**config.mk**
```make
export PLATFORM = ihp-sg13g2
export DESIGN_NAME = multicycle_ctrl_flat
export DESIGN_NICKNAME = d
export VERILOG_FILES = /design/src/rtl/multicycle_ctrl_pkg.sv /design/src/rtl/multicycle_ctrl_if.sv /design/src/rtl/multicycle_ctrl_dec.sv /design/src/rtl/multicycle_ctrl.sv /design/src/flat_wrapper.sv
export SDC_FILE = /design/constraint.sdc
export NUM_CORES = 1
export LEC_CHECK = 0
export BUFFER_PORTS_ARGS = -buffer_cell sg13g2_buf_2
export CAP_MARGIN = 20
export CORE_AREA = 18 18 81 84
export DETAILED_ROUTE_END_ITERATION = 10
export DIE_AREA = 0 0 99 102
export GPL_TIMING_DRIVEN = 0
export PLACE_DENSITY = 0.78
export SLEW_MARGIN = 20
export SYNTH_ARGS = -nofsm -noshare
export SYNTH_HDL_FRONTEND = slang
export SYNTH_SLANG_ARGS = --single-unit
```
**constraint.sdc**
```tcl
create_clock -name clk -period 1.1 [get_ports clk]
set_input_delay 0.055 -clock clk [delete_from_list [all_inputs] [get_ports clk]]
set_output_delay 0.055 -clock clk [all_outputs]
set_load 0.02 [all_outputs]
```
**src/rtl/multicycle_ctrl_pkg.sv**
```systemverilog
// Shared encodings for the multi-cycle MIPS control unit: opcodes, functs,
// ALU codes, datapath select values, FSM states and the control-vector type.
package mips_defs;

   localparam logic [5:0] OP_RTYPE = 6'b000000;
   localparam logic [5:0] OP_J     = 6'b000010;
   localparam logic [5:0] OP_JAL   = 6'b000011;
   localparam logic [5:0] OP_BEQ   = 6'b000100;
   localparam logic [5:0] OP_BGTZ  = 6'b000111;
   localparam logic [5:0] OP_ADDIU = 6'b001001;
   localparam logic [5:0] OP_ORI   = 6'b001101;
   localparam logic [5:0] OP_LUI   = 6'b001111;
   localparam logic [5:0] OP_LW    = 6'b100011;
   localparam logic [5:0] OP_SW    = 6'b101011;

   localparam logic [5:0] FN_JR    = 6'b001000;
   localparam logic [5:0] FN_ADDU  = 6'b100001;
   localparam logic [5:0] FN_SUBU  = 6'b100011;
   localparam logic [5:0] FN_SLT   = 6'b101010;

   localparam logic [2:0] ALU_ADD = 3'b000;
   localparam logic [2:0] ALU_SUB = 3'b001;
   localparam logic [2:0] ALU_OR  = 3'b010;
   localparam logic [2:0] ALU_SLT = 3'b011;
   localparam logic [2:0] ALU_LUI = 3'b100;

   localparam logic [1:0] PCS_ALU    = 2'b00;
   localparam logic [1:0] PCS_ALUOUT = 2'b01;
   localparam logic [1:0] PCS_JUMP   = 2'b10;
   localparam logic [1:0] PCS_RS     = 2'b11;

   localparam logic [1:0] RD_RT = 2'b00;
   localparam logic [1:0] RD_RD = 2'b01;
   localparam logic [1:0] RD_RA = 2'b10;

   localparam logic [1:0] WB_ALU = 2'b00;
   localparam logic [1:0] WB_MDR = 2'b01;
   localparam logic [1:0] WB_PC  = 2'b10;

   localparam logic [1:0] SRCB_RT     = 2'b00;
   localparam logic [1:0] SRCB_FOUR   = 2'b01;
   localparam logic [1:0] SRCB_IMM    = 2'b10;
   localparam logic [1:0] SRCB_IMM_SH = 2'b11;

   typedef enum logic [3:0] {
      S_IF     = 4'd0,
      S_ID     = 4'd1,
      S_EXE_R  = 4'd2,
      S_WB_R   = 4'd3,
      S_EXE_I  = 4'd4,
      S_WB_I   = 4'd5,
      S_ADDR   = 4'd6,
      S_MEM_LD = 4'd7,
      S_MEM_ST = 4'd8,
      S_WB_LD  = 4'd9,
      S_BR     = 4'd10,
      S_JMP    = 4'd11,
      S_ERR    = 4'd12
   } state_t;

   typedef struct packed {
      logic       pc_wr;
      logic [1:0] pc_src;
      logic       ir_wr;
      logic       reg_wr;
      logic [1:0] reg_dst;
      logic [1:0] wb_src;
      logic       alu_src_a;
      logic [1:0] alu_src_b;
      logic       ext_op;
      logic [2:0] alu_op;
      logic       mem_wr;
      logic       instr_done;
      logic       err;
   } ctrl_t;

endpackage

```
**src/rtl/multicycle_ctrl_if.sv**
```systemverilog
// Controller <-> datapath bundle: decoded IR fields and flags in, control vector out.
interface multicycle_ctrl_if;
   logic [5:0] op;
   logic [5:0] funct;
   logic       zero;
   logic       gtz;
   logic       pc_wr;
   logic [1:0] pc_src;
   logic       ir_wr;
   logic       reg_wr;
   logic [1:0] reg_dst;
   logic [1:0] wb_src;
   logic       alu_src_a;
   logic [1:0] alu_src_b;
   logic       ext_op;
   logic [2:0] alu_op;
   logic       mem_wr;
   logic       instr_done;
   logic       err;
   logic [3:0] state;

   modport master (
      input  op, funct, zero, gtz,
      output pc_wr, pc_src, ir_wr, reg_wr, reg_dst, wb_src, alu_src_a,
             alu_src_b, ext_op, alu_op, mem_wr, instr_done, err, state
   );

   modport slave (
      output op, funct, zero, gtz,
      input  pc_wr, pc_src, ir_wr, reg_wr, reg_dst, wb_src, alu_src_a,
             alu_src_b, ext_op, alu_op, mem_wr, instr_done, err, state
   );
endinterface

```
**src/rtl/multicycle_ctrl_dec.sv**
```systemverilog
// Combinational Moore decoder: current state (+ op/funct, last-wait flag)
// to the full control vector. zero/gtz only matter for the branch write.
module multicycle_ctrl_dec
   import mips_defs::*;
(
   input  state_t     state,
   input  logic [5:0] op,
   input  logic [5:0] funct,
   input  logic       zero,
   input  logic       gtz,
   input  logic       mem_last,
   output ctrl_t      ctrl
);

   always_comb begin
      ctrl = '0;
      case (state)
         S_IF: begin
            ctrl.ir_wr     = 1'b1;
            ctrl.pc_wr     = 1'b1;
            ctrl.pc_src    = PCS_ALU;
            ctrl.alu_src_b = SRCB_FOUR;
            ctrl.alu_op    = ALU_ADD;
         end
         // Branch target is precomputed here so S_BR can use the ALU for the compare.
         S_ID: begin
            ctrl.alu_src_b = SRCB_IMM_SH;
            ctrl.ext_op    = 1'b1;
            ctrl.alu_op    = ALU_ADD;
         end
         S_EXE_R: begin
            ctrl.alu_src_a = 1'b1;
            ctrl.alu_src_b = SRCB_RT;
            case (funct)
               FN_SUBU: ctrl.alu_op = ALU_SUB;
               FN_SLT:  ctrl.alu_op = ALU_SLT;
               default: ctrl.alu_op = ALU_ADD;
            endcase
         end
         S_WB_R: begin
            ctrl.reg_wr     = 1'b1;
            ctrl.reg_dst    = RD_RD;
            ctrl.wb_src     = WB_ALU;
            ctrl.instr_done = 1'b1;
         end
         S_EXE_I: begin
            ctrl.alu_src_a = 1'b1;
            ctrl.alu_src_b = SRCB_IMM;
            ctrl.ext_op    = (op == OP_ADDIU);
            case (op)
               OP_ORI:  ctrl.alu_op = ALU_OR;
               OP_LUI:  ctrl.alu_op = ALU_LUI;
               default: ctrl.alu_op = ALU_ADD;
            endcase
         end
         S_WB_I: begin
            ctrl.reg_wr     = 1'b1;
            ctrl.reg_dst    = RD_RT;
            ctrl.wb_src     = WB_ALU;
            ctrl.instr_done = 1'b1;
         end
         S_ADDR: begin
            ctrl.alu_src_a = 1'b1;
            ctrl.alu_src_b = SRCB_IMM;
            ctrl.ext_op    = 1'b1;
            ctrl.alu_op    = ALU_ADD;
         end
         S_MEM_ST: begin
            ctrl.mem_wr     = 1'b1;
            ctrl.instr_done = mem_last;
         end
         S_WB_LD: begin
            ctrl.reg_wr     = 1'b1;
            ctrl.reg_dst    = RD_RT;
            ctrl.wb_src     = WB_MDR;
            ctrl.instr_done = 1'b1;
         end
         S_BR: begin
            ctrl.alu_src_a  = 1'b1;
            ctrl.alu_src_b  = SRCB_RT;
            ctrl.alu_op     = ALU_SUB;
            ctrl.pc_src     = PCS_ALUOUT;
            ctrl.instr_done = 1'b1;
            ctrl.pc_wr      = ((op == OP_BEQ) && zero) || ((op == OP_BGTZ) && gtz);
         end
         // jal links from PC, which already holds PC+4 after fetch.
         S_JMP: begin
            ctrl.pc_wr      = 1'b1;
            ctrl.instr_done = 1'b1;
            ctrl.pc_src     = (op == OP_RTYPE) ? PCS_RS : PCS_JUMP;
            if (op == OP_JAL) begin
               ctrl.reg_wr  = 1'b1;
               ctrl.reg_dst = RD_RA;
               ctrl.wb_src  = WB_PC;
            end
         end
         S_ERR: ctrl.err = 1'b1;
         default: ctrl = '0;
      endcase
   end

endmodule

```
**src/rtl/multicycle_ctrl.sv**
```systemverilog
// Multi-cycle MIPS control FSM: state register, memory wait counter and
// next-state logic; the control vector comes from multicycle_ctrl_dec.
module multicycle_ctrl
   import mips_defs::*;
#(
   parameter int MEM_WAIT = 0
) (
   input logic              clk,
   input logic              reset,
   multicycle_ctrl_if.master bus
);

   state_t     state_q, state_d;
   logic [3:0] wcnt_q, wcnt_d;
   logic       mem_last;
   ctrl_t      ctrl_raw;
   ctrl_t      ctrl_out;

   assign mem_last = (wcnt_q == 4'(MEM_WAIT));

   always_ff @(posedge clk or posedge reset) begin
      if (reset) begin
         state_q <= S_IF;
         wcnt_q  <= '0;
      end else begin
         state_q <= state_d;
         wcnt_q  <= wcnt_d;
      end
   end

   always_comb begin
      state_d = state_q;
      wcnt_d  = wcnt_q;
      case (state_q)
         S_IF: state_d = S_ID;
         S_ID: begin
            case (bus.op)
               OP_RTYPE: begin
                  if (bus.funct == FN_JR)
                     state_d = S_JMP;
                  else if (bus.funct == FN_ADDU || bus.funct == FN_SUBU || bus.funct == FN_SLT)
                     state_d = S_EXE_R;
                  else
                     state_d = S_ERR;
               end
               OP_J, OP_JAL:            state_d = S_JMP;
               OP_ADDIU, OP_ORI, OP_LUI: state_d = S_EXE_I;
               OP_LW, OP_SW:            state_d = S_ADDR;
               OP_BEQ, OP_BGTZ:         state_d = S_BR;
               default:                 state_d = S_ERR;
            endcase
         end
         S_EXE_R: state_d = S_WB_R;
         S_EXE_I: state_d = S_WB_I;
         S_ADDR:  state_d = (bus.op == OP_LW) ? S_MEM_LD : S_MEM_ST;
         // Memory states dwell MEM_WAIT+1 cycles; the counter is back at 0 on exit.
         S_MEM_LD, S_MEM_ST: begin
            if (mem_last) begin
               wcnt_d  = '0;
               state_d = (state_q == S_MEM_LD) ? S_WB_LD : S_IF;
            end else begin
               wcnt_d = wcnt_q + 4'd1;
            end
         end
         S_WB_R, S_WB_I, S_WB_LD, S_BR, S_JMP: state_d = S_IF;
         S_ERR:   state_d = S_ERR;
         default: state_d = S_ERR;
      endcase
   end

   multicycle_ctrl_dec u_dec (
      .state    (state_q),
      .op       (bus.op),
      .funct    (bus.funct),
      .zero     (bus.zero),
      .gtz      (bus.gtz),
      .mem_last (mem_last),
      .ctrl     (ctrl_raw)
   );

   // Reset parks the FSM in S_IF, whose fetch enables must not fire until release.
   always_comb begin
      ctrl_out = ctrl_raw;
      if (reset) begin
         ctrl_out.pc_wr      = 1'b0;
         ctrl_out.ir_wr      = 1'b0;
         ctrl_out.reg_wr     = 1'b0;
         ctrl_out.mem_wr     = 1'b0;
         ctrl_out.instr_done = 1'b0;
         ctrl_out.err        = 1'b0;
      end
   end

   assign bus.pc_wr      = ctrl_out.pc_wr;
   assign bus.pc_src     = ctrl_out.pc_src;
   assign bus.ir_wr      = ctrl_out.ir_wr;
   assign bus.reg_wr     = ctrl_out.reg_wr;
   assign bus.reg_dst    = ctrl_out.reg_dst;
   assign bus.wb_src     = ctrl_out.wb_src;
   assign bus.alu_src_a  = ctrl_out.alu_src_a;
   assign bus.alu_src_b  = ctrl_out.alu_src_b;
   assign bus.ext_op     = ctrl_out.ext_op;
   assign bus.alu_op     = ctrl_out.alu_op;
   assign bus.mem_wr     = ctrl_out.mem_wr;
   assign bus.instr_done = ctrl_out.instr_done;
   assign bus.err        = ctrl_out.err;
   assign bus.state      = state_q;

endmodule

```
**src/flat_wrapper.sv**
```systemverilog
// flat-port wrapper written by rule: the top's interface ports become plain ports
module multicycle_ctrl_flat import mips_defs::*;
#(
   parameter int MEM_WAIT = 0
)
  (clk, reset, bus_op, bus_funct, bus_zero, bus_gtz, bus_pc_wr, bus_pc_src, bus_ir_wr, bus_reg_wr, bus_reg_dst, bus_wb_src, bus_alu_src_a, bus_alu_src_b, bus_ext_op, bus_alu_op, bus_mem_wr, bus_instr_done, bus_err, bus_state);
  multicycle_ctrl_if bus_i ();
  input logic clk;
  input logic reset;
  input wire logic [$bits(bus_i.op)-1:0] bus_op;
  input wire logic [$bits(bus_i.funct)-1:0] bus_funct;
  input wire logic [$bits(bus_i.zero)-1:0] bus_zero;
  input wire logic [$bits(bus_i.gtz)-1:0] bus_gtz;
  output wire logic [$bits(bus_i.pc_wr)-1:0] bus_pc_wr;
  output wire logic [$bits(bus_i.pc_src)-1:0] bus_pc_src;
  output wire logic [$bits(bus_i.ir_wr)-1:0] bus_ir_wr;
  output wire logic [$bits(bus_i.reg_wr)-1:0] bus_reg_wr;
  output wire logic [$bits(bus_i.reg_dst)-1:0] bus_reg_dst;
  output wire logic [$bits(bus_i.wb_src)-1:0] bus_wb_src;
  output wire logic [$bits(bus_i.alu_src_a)-1:0] bus_alu_src_a;
  output wire logic [$bits(bus_i.alu_src_b)-1:0] bus_alu_src_b;
  output wire logic [$bits(bus_i.ext_op)-1:0] bus_ext_op;
  output wire logic [$bits(bus_i.alu_op)-1:0] bus_alu_op;
  output wire logic [$bits(bus_i.mem_wr)-1:0] bus_mem_wr;
  output wire logic [$bits(bus_i.instr_done)-1:0] bus_instr_done;
  output wire logic [$bits(bus_i.err)-1:0] bus_err;
  output wire logic [$bits(bus_i.state)-1:0] bus_state;
  assign bus_i.op = bus_op;
  assign bus_i.funct = bus_funct;
  assign bus_i.zero = bus_zero;
  assign bus_i.gtz = bus_gtz;
  assign bus_pc_wr = bus_i.pc_wr;
  assign bus_pc_src = bus_i.pc_src;
  assign bus_ir_wr = bus_i.ir_wr;
  assign bus_reg_wr = bus_i.reg_wr;
  assign bus_reg_dst = bus_i.reg_dst;
  assign bus_wb_src = bus_i.wb_src;
  assign bus_alu_src_a = bus_i.alu_src_a;
  assign bus_alu_src_b = bus_i.alu_src_b;
  assign bus_ext_op = bus_i.ext_op;
  assign bus_alu_op = bus_i.alu_op;
  assign bus_mem_wr = bus_i.mem_wr;
  assign bus_instr_done = bus_i.instr_done;
  assign bus_err = bus_i.err;
  assign bus_state = bus_i.state;
  multicycle_ctrl #(.MEM_WAIT(MEM_WAIT)) u_core (.clk(clk), .reset(reset), .bus(bus_i));
endmodule
```
==> out/qor.yml, run 1 <==
final_layout:
  n_antenna_cell: 0
  syn2layout_area_growth_pct: 57.6
  layout-drive-gt1-share_pct: 38.7
  multi_input_area_um2: 1260
  ff_latch_area_um2: 399
  fin_area_um2: 2650
  nets: 240
  n_fill_cell: 221
pwr:
  clkPwrFrac_pct: 5.2
  vdd_drop_max_mv: 7.82
  pwr-share-seq_pct: 23.1
  swShare_pct: 38.9
  p_total_uw: 2320
  p_per_area_nw_per_um2: 877
  pwr-share-comb_pct: 71.7
  intPower_uw: 1420
  power_leakage_uw: 0.105
  power_switching_uw: 902
worst_setup_path:
  path_max_fanout: 5
  max_stage_delay_ns: 0.25
  worstPathArrival_ns: 1.10
  start_kind: "flop"
  regToRegSetupSlack_ns: -0.01
  slowest_stage: "dfrbpq_2"
  crit_chain: "buf_8 > nand2b_2 > nor2_2 > and3_2 > nor2_2 > nor2_2 > buf_8"
  reg2reg_to: "u_core.bus.state[3]"
  r2r_start: "u_core.bus.state[1]"
  worstPathRequired_ns: 1.04
  startpoint: "u_core.bus.state[2]"
  crit_top_cell: "nor2_2"
  worst_setup_path_end_kind: "output pin"
  path_class: "reg2out"
  r2r_cells: 9
synth:
  yosys.area.top_type: "dfrbpq_1"
  synth-seq-cells: 8
  synth.top_cell.area_share_pct: 23.4
  synth-xor-area-share_pct: 3.46
  synth_area_um2: 1680
  syn_nets: 162
  synth_compound_area_share_pct: 19.6
  synthTopCellsByArea: "dfrbpq_1, nor2_1, nand2_1"
  syn_inst: 146
  synth_area_per_cell_um2: 11.5
  yosysMostFrequentCell: "nor2_1"
  synthFlopType: "dfrbpq_1"
  ys_warn_count: 1
  synth_cell_type_count: 30
  synth-simple-area-share_pct: 43.7
  netlist_top_cells_count: "nor2_1, nand2_1, a21oi_1, o21ai_1, nor3_1"
  synth.area.mux_share_pct: 2.16
  synth-seq-area-share_pct: 23.4
  synth_comb_area_leader: "simple AND/OR/NAND/NOR gates"
route:
  via_count: 1373
  firstDrtPassIters: 4
  viasPerCell: 6.18
  final_antenna_net_count: 0
  wire_per_inst_um: 24.5
  drt_iter0_drc: 161
  drc_errors: 0
  wl_um: 5450
cts:
  root_buffer: "buf_2"
  cts_tree: "done"
  clkLatencyLatePin_ns: 0.16
  cts_buffers: 3
  path_clk_slew_ns: 0.06
  h-tree-depth: 1
  cts_sinks: 8
  cts_buffer_depth: 2
timing:
  worst_slew_pin_slew_ns: 0.249
  slew_viol_final: 0
  rsz0062_at_grt: "true"
  tns_ns: -0.243
  drv_fanout: 0
  fin_hold_ws_ns: 0.189
  timing.final.ws_setup_ns: -0.0581
  fin_skew_ns: 0.00778
  final.period_utilization_pct: 105
  finalHoldViolations: 0
  fmax_mhz: 863
  relSlewSlack_pct: 90.1
  post-route-min-period_ns: 1.16
  finalSetupViolations: 8
grt:
  grt_pass1_vias: 1249
  track_usage_pct: 7.13
  grt_pass1_wl_um: 8090
  antenna_found_initial: 0
  grt-ovfl-total: 0
  grt_start_max_net_pins: 9
floorplanning:
  taps: 0
  ios: 39
  start_util_pct: 41.9
  rows: 17
  die_w_um: 99
  die-area_um2: 10100
  die_y_um: 102
  design.core.area_um2: 4010
status:
  violations: "negative setup slack"
  outcome: "finished with violations"
placed_design:
  post-dp-hpwl_um: 3540
  port_buffers: 38
  gp_congestion: 0.533
  dp_slack_ns: -0.148
  place_area_um2: 2060
min_path:
  whs_path_depth: 4
  min_path_type: "in2reg"
  min-delay-start: "bus_op[0]"
  hold_path_end: "u_core.bus.state[0]"
flow_run:
  cap_violations: 0
==> through the flow <==
step / std cells / utilization (%)
global route: 222 / 66.0
detailed placement: 189 / 51.4
CTS: 210 / 60.7
finish: 222 / 66.0
floorplan: 146 / -
global placement: 184 / 50.5
==> cell type report <==
type	instances	area share [%]
Timing Repair Buffer	76	31.1
Inverter	7	1.71
Multi-Input combinational cell	123	47.6
Clock buffer	3	1.03
Buffer	5	3.50
Sequential cell	8	15.1
==> repair_timing <==
action / 4_1_cts / 5_1_grt
endpoints found under the setup margin: 20 / 21
gates resized for setup: 32 / 30
setup buffers: 18 / 17
hold buffers: 0 / 0
pin swaps: 9 / 19
==> cell families (layout without fill, tap and decap cells) <==
kind of cell           Yosys count  in the layout
AND/OR/NAND/NOR                 84             84
buffers and inverters           15             91
multiplexers                     2              2
XOR/XNOR                         4              4
AO/OA/AOI/OAI                   33             33
flip-flops                       8              8
==> layer usage <==
metal / track usage [%] / part of all wire (%) / routed length, um
Metal2: 19.2 / 51 / 2800
Metal3: 10.0 / 39 / 2100
Metal4: 0.329 / 10 / 544
Metal5: 0 / 0 / 0
==> how the worst max path moves through the flow <==
stage	end	slack, ns	cells past startpoint
after floorplan	bus_reg_wr	0.03	6
after global placement	bus_alu_op[1]	-0.01	7
after detailed placement	bus_alu_op[1]	-0.15	8
after CTS	bus_alu_op[2]	-0.08	9
after global routing	bus_reg_wr	-0.12	7
final	bus_reg_wr	-0.06	7
==> power by group through the flow <==
| stage | Combinational, uW | Clock [uW] | Sequential (uW) |
|---|---|---|---|
| 6_report | 1660 | 121 | 536 |
| 3_5_place_dp | 1020 | 0 | 506 |
| 4_1_cts | 1460 | 119 | 508 |
| 3_3_place_gp | 982 | 0 | 503 |
| 2_1_floorplan | 660 | 0 | 530 |
| 5_1_grt | 1780 | 134 | 541 |
==> worst max-delay path: cells and delay by family, from the launching register on <==
family	cells	cell delay, ns
DFF	1	0.25
and+or+nand+nor	5	0.51
buffers and inverters	2	0.19
==> cells in the final DEF (no fill, tap or decap), drive strengths merged <==
master,netlist,layout
buf,8,84
xnor2,3,3
or2,3,3
nand3b,2,2
nand2b,7,7
nor2,19,19
nand3,6,6
nor2b,6,6
or4,1,1
and4,1,1
nor3,10,10
dfrbpq,8,8
and3,1,1
xor2,1,1
a21oi,13,13
mux2,2,2
a21o,3,3
and2,5,5
o21ai,12,12
a22oi,4,4
nor4,3,3
nand4,3,3
nand2,17,17
a221oi,1,1
inv,7,7
==> registers in the layout, indices dropped and copies added, names as in the netlist <==
register,flops
u_core.bus.state,4
u_core.wcnt_q,4
Note: power is estimated with default switching activity, not from simulation.
==> inputs of run 2 (changes only) <==
--- a/config.mk
+++ b/config.mk
@@ -7,11 +7,12 @@
 export LEC_CHECK = 0
 export BUFFER_PORTS_ARGS = -buffer_cell sg13g2_buf_2
 export CAP_MARGIN = 20
-export CORE_AREA = 18 18 81 84
+export CORE_AREA = 20 20 83 86
 export DETAILED_ROUTE_END_ITERATION = 10
-export DIE_AREA = 0 0 99 102
+export DIE_AREA = 0 0 103 106
 export GPL_TIMING_DRIVEN = 0
 export PLACE_DENSITY = 0.78
+export RECOVER_POWER = 50
 export SLEW_MARGIN = 20
 export SYNTH_ARGS = -nofsm -noshare
 export SYNTH_HDL_FRONTEND = slang
==> out/qor.yml, run 2 (synthesized netlist as in run 1, its figures left out) <==
grt:
  grt-ovfl-total: 0
  grt_pass1_wl_um: 8000
  grt_pass1_vias: 1252
  antenna_found_initial: 0
  grt_start_max_net_pins: 9
  track_usage_pct: 6.51
status:
  violations: "negative setup slack"
  outcome: "finished with violations"
floorplanning:
  die-area_um2: 10900
  rows: 16
  taps: 0
  design.core.area_um2: 3770
  start_util_pct: 44.5
  die_y_um: 106
  die_w_um: 103
  ios: 39
placed_design:
  dp_slack_ns: -0.174
  gp_congestion: 0.541
  post-dp-hpwl_um: 3720
  port_buffers: 38
route:
  viasPerCell: 6.27
  drt_iter0_drc: 140
  firstDrtPassIters: 4
  wire_per_inst_um: 25.1
  final_antenna_net_count: 0
  via_count: 1324
  drc_errors: 0
  wl_um: 5300
timing:
  drv_fanout: 0
  post-route-min-period_ns: 1.17
  worst_slew_pin_slew_ns: 0.244
  rsz0062_at_grt: "true"
  relSlewSlack_pct: 90.3
  timing.final.ws_setup_ns: -0.0704
  fin_skew_ns: 0.00801
  fmax_mhz: 854
  slew_viol_final: 0
  final.period_utilization_pct: 106
  finalHoldViolations: 0
  finalSetupViolations: 6
final_layout:
  n_antenna_cell: 0
  multi_input_area_um2: 1240
  ff_latch_area_um2: 399
  n_fill_cell: 205
  most-common-layout-cells: "buf_2, buf_1, nand2_1"
  layout-drive-gt1-share_pct: 37.9
  mostFrequentLayoutCell: "buf_2"
  nets: 229
  syn2layout_area_growth_pct: 52.6
cts:
  cts_tree: "done"
  root_buffer: "buf_2"
  cts_buffers: 3
  cts_sinks: 8
  clkLatencyLatePin_ns: 0.16
  cts_buffer_depth: 2
  path_clk_slew_ns: 0.06
  h-tree-depth: 1
worst_setup_path:
  path_class: "reg2out"
  worst_setup_path_end_kind: "output pin"
  path_max_fanout: 6
  startpoint: "u_core.bus.state[2]"
  max_stage_delay_ns: 0.22
  cp_top_family: "simple AND/OR/NAND/NOR gates"
  crit_chain: "buf_4 > or2_1 > buf_8 > nor2_2 > a21oi_1 > nor2_1 > nor2b_1 > buf_2"
  r2r_start: "u_core.bus.state[2]"
  start_kind: "flop"
  crit_buf_inv: 3
  worstPathArrival_ns: 1.12
  slowest_stage: "dfrbpq_2"
  worstPathRequired_ns: 1.04
min_path:
  min_path_type: "in2reg"
  min-delay-start: "bus_op[2]"
pwr:
  p_per_area_nw_per_um2: 865
  power_leakage_uw: 0.0956
  vdd_drop_max_mv: 9.11
  p_total_uw: 2220
flow_run:
  cap_violations: 0
-- run 2: cell count changes in the layout (fill, tap and decap cells not counted), sizes merged --
cell,change
buf,-11
-- run 2: worst reg2reg max path, stage delays in order (launching register included) --
cell and delay, ns:
dfrbpq_2 0.22, buf_4 0.10, or2_1 0.12, buf_8 0.09
buf_1 0.08, or2_1 0.13, a21oi_2 0.09, buf_1 0.10
xor2_1 0.11
-- run 2: final timing paths --
check | to | slack [ns] | cells after the start
hold reg to reg | u_core.wcnt_q[3] | 0.29 | 1
setup reg to reg | u_core.wcnt_q[1] | -0.06 | 8
hold / removal | u_core.bus.state[0] | 0.19 | 4
max in group asynchronous | u_core.wcnt_q[2] | 0.62 | 2
setup / recovery | bus_ext_op | -0.07 | 8
min in group asynchronous | u_core.bus.state[3] | 0.45 | 2
-- run 2: final cells by class --
| class | count | area share [%] |
|---|---|---|
| multi-input combinational | 123 | 48.2 |
| timing repair buffer | 63 | 27.3 |
| sequential | 8 | 15.6 |
| buffer | 7 | 6.09 |
| inverter | 7 | 1.77 |
| clock buffer | 3 | 1.06 |
-- run 2: what timing repair did --
action                                  4_1_cts  5_1_grt
setup buffers                                14        8
hold buffers                                  0        0
gates resized for setup                      23       32
pin swaps                                     8        7
gates cloned                                  0        0
endpoints found under the setup margin       21       18
-- run 2: power breakdown --
group	internal, uW	switching (uW)	total (uW)
logic	814	752	1570
clock network	54.0	65.5	120
registers	480	49.8	530
-- run 2: metal layers --
| layer | GRT usage, % | vias up | wire length (um) | share of wire [%] |
|---|---|---|---|---|
| Metal1 | - | 645 | - | - |
| Metal2 | 18.3 | 593 | 2760 | 52 |
| Metal3 | 8.92 | 84 | 2050 | 39 |
| Metal4 | 0.368 | 2 | 483 | 9.1 |
| Metal5 | 0 | - | 2 | 0.038 |
-- run 2: through the flow --
step,TNS [ns],util (%),instances,hold WS [ns],area (um^2)
after floorplan,0,-,146,0.168,1680
after global placement,-0.0126,53.7,184,0.270,2030
after detailed placement,-0.457,54.7,189,0.276,2060
after CTS,-0.299,62.5,206,0.188,2360
after global routing,-0.772,67.9,211,0.222,2560
final,-0.259,67.9,211,0.189,2560
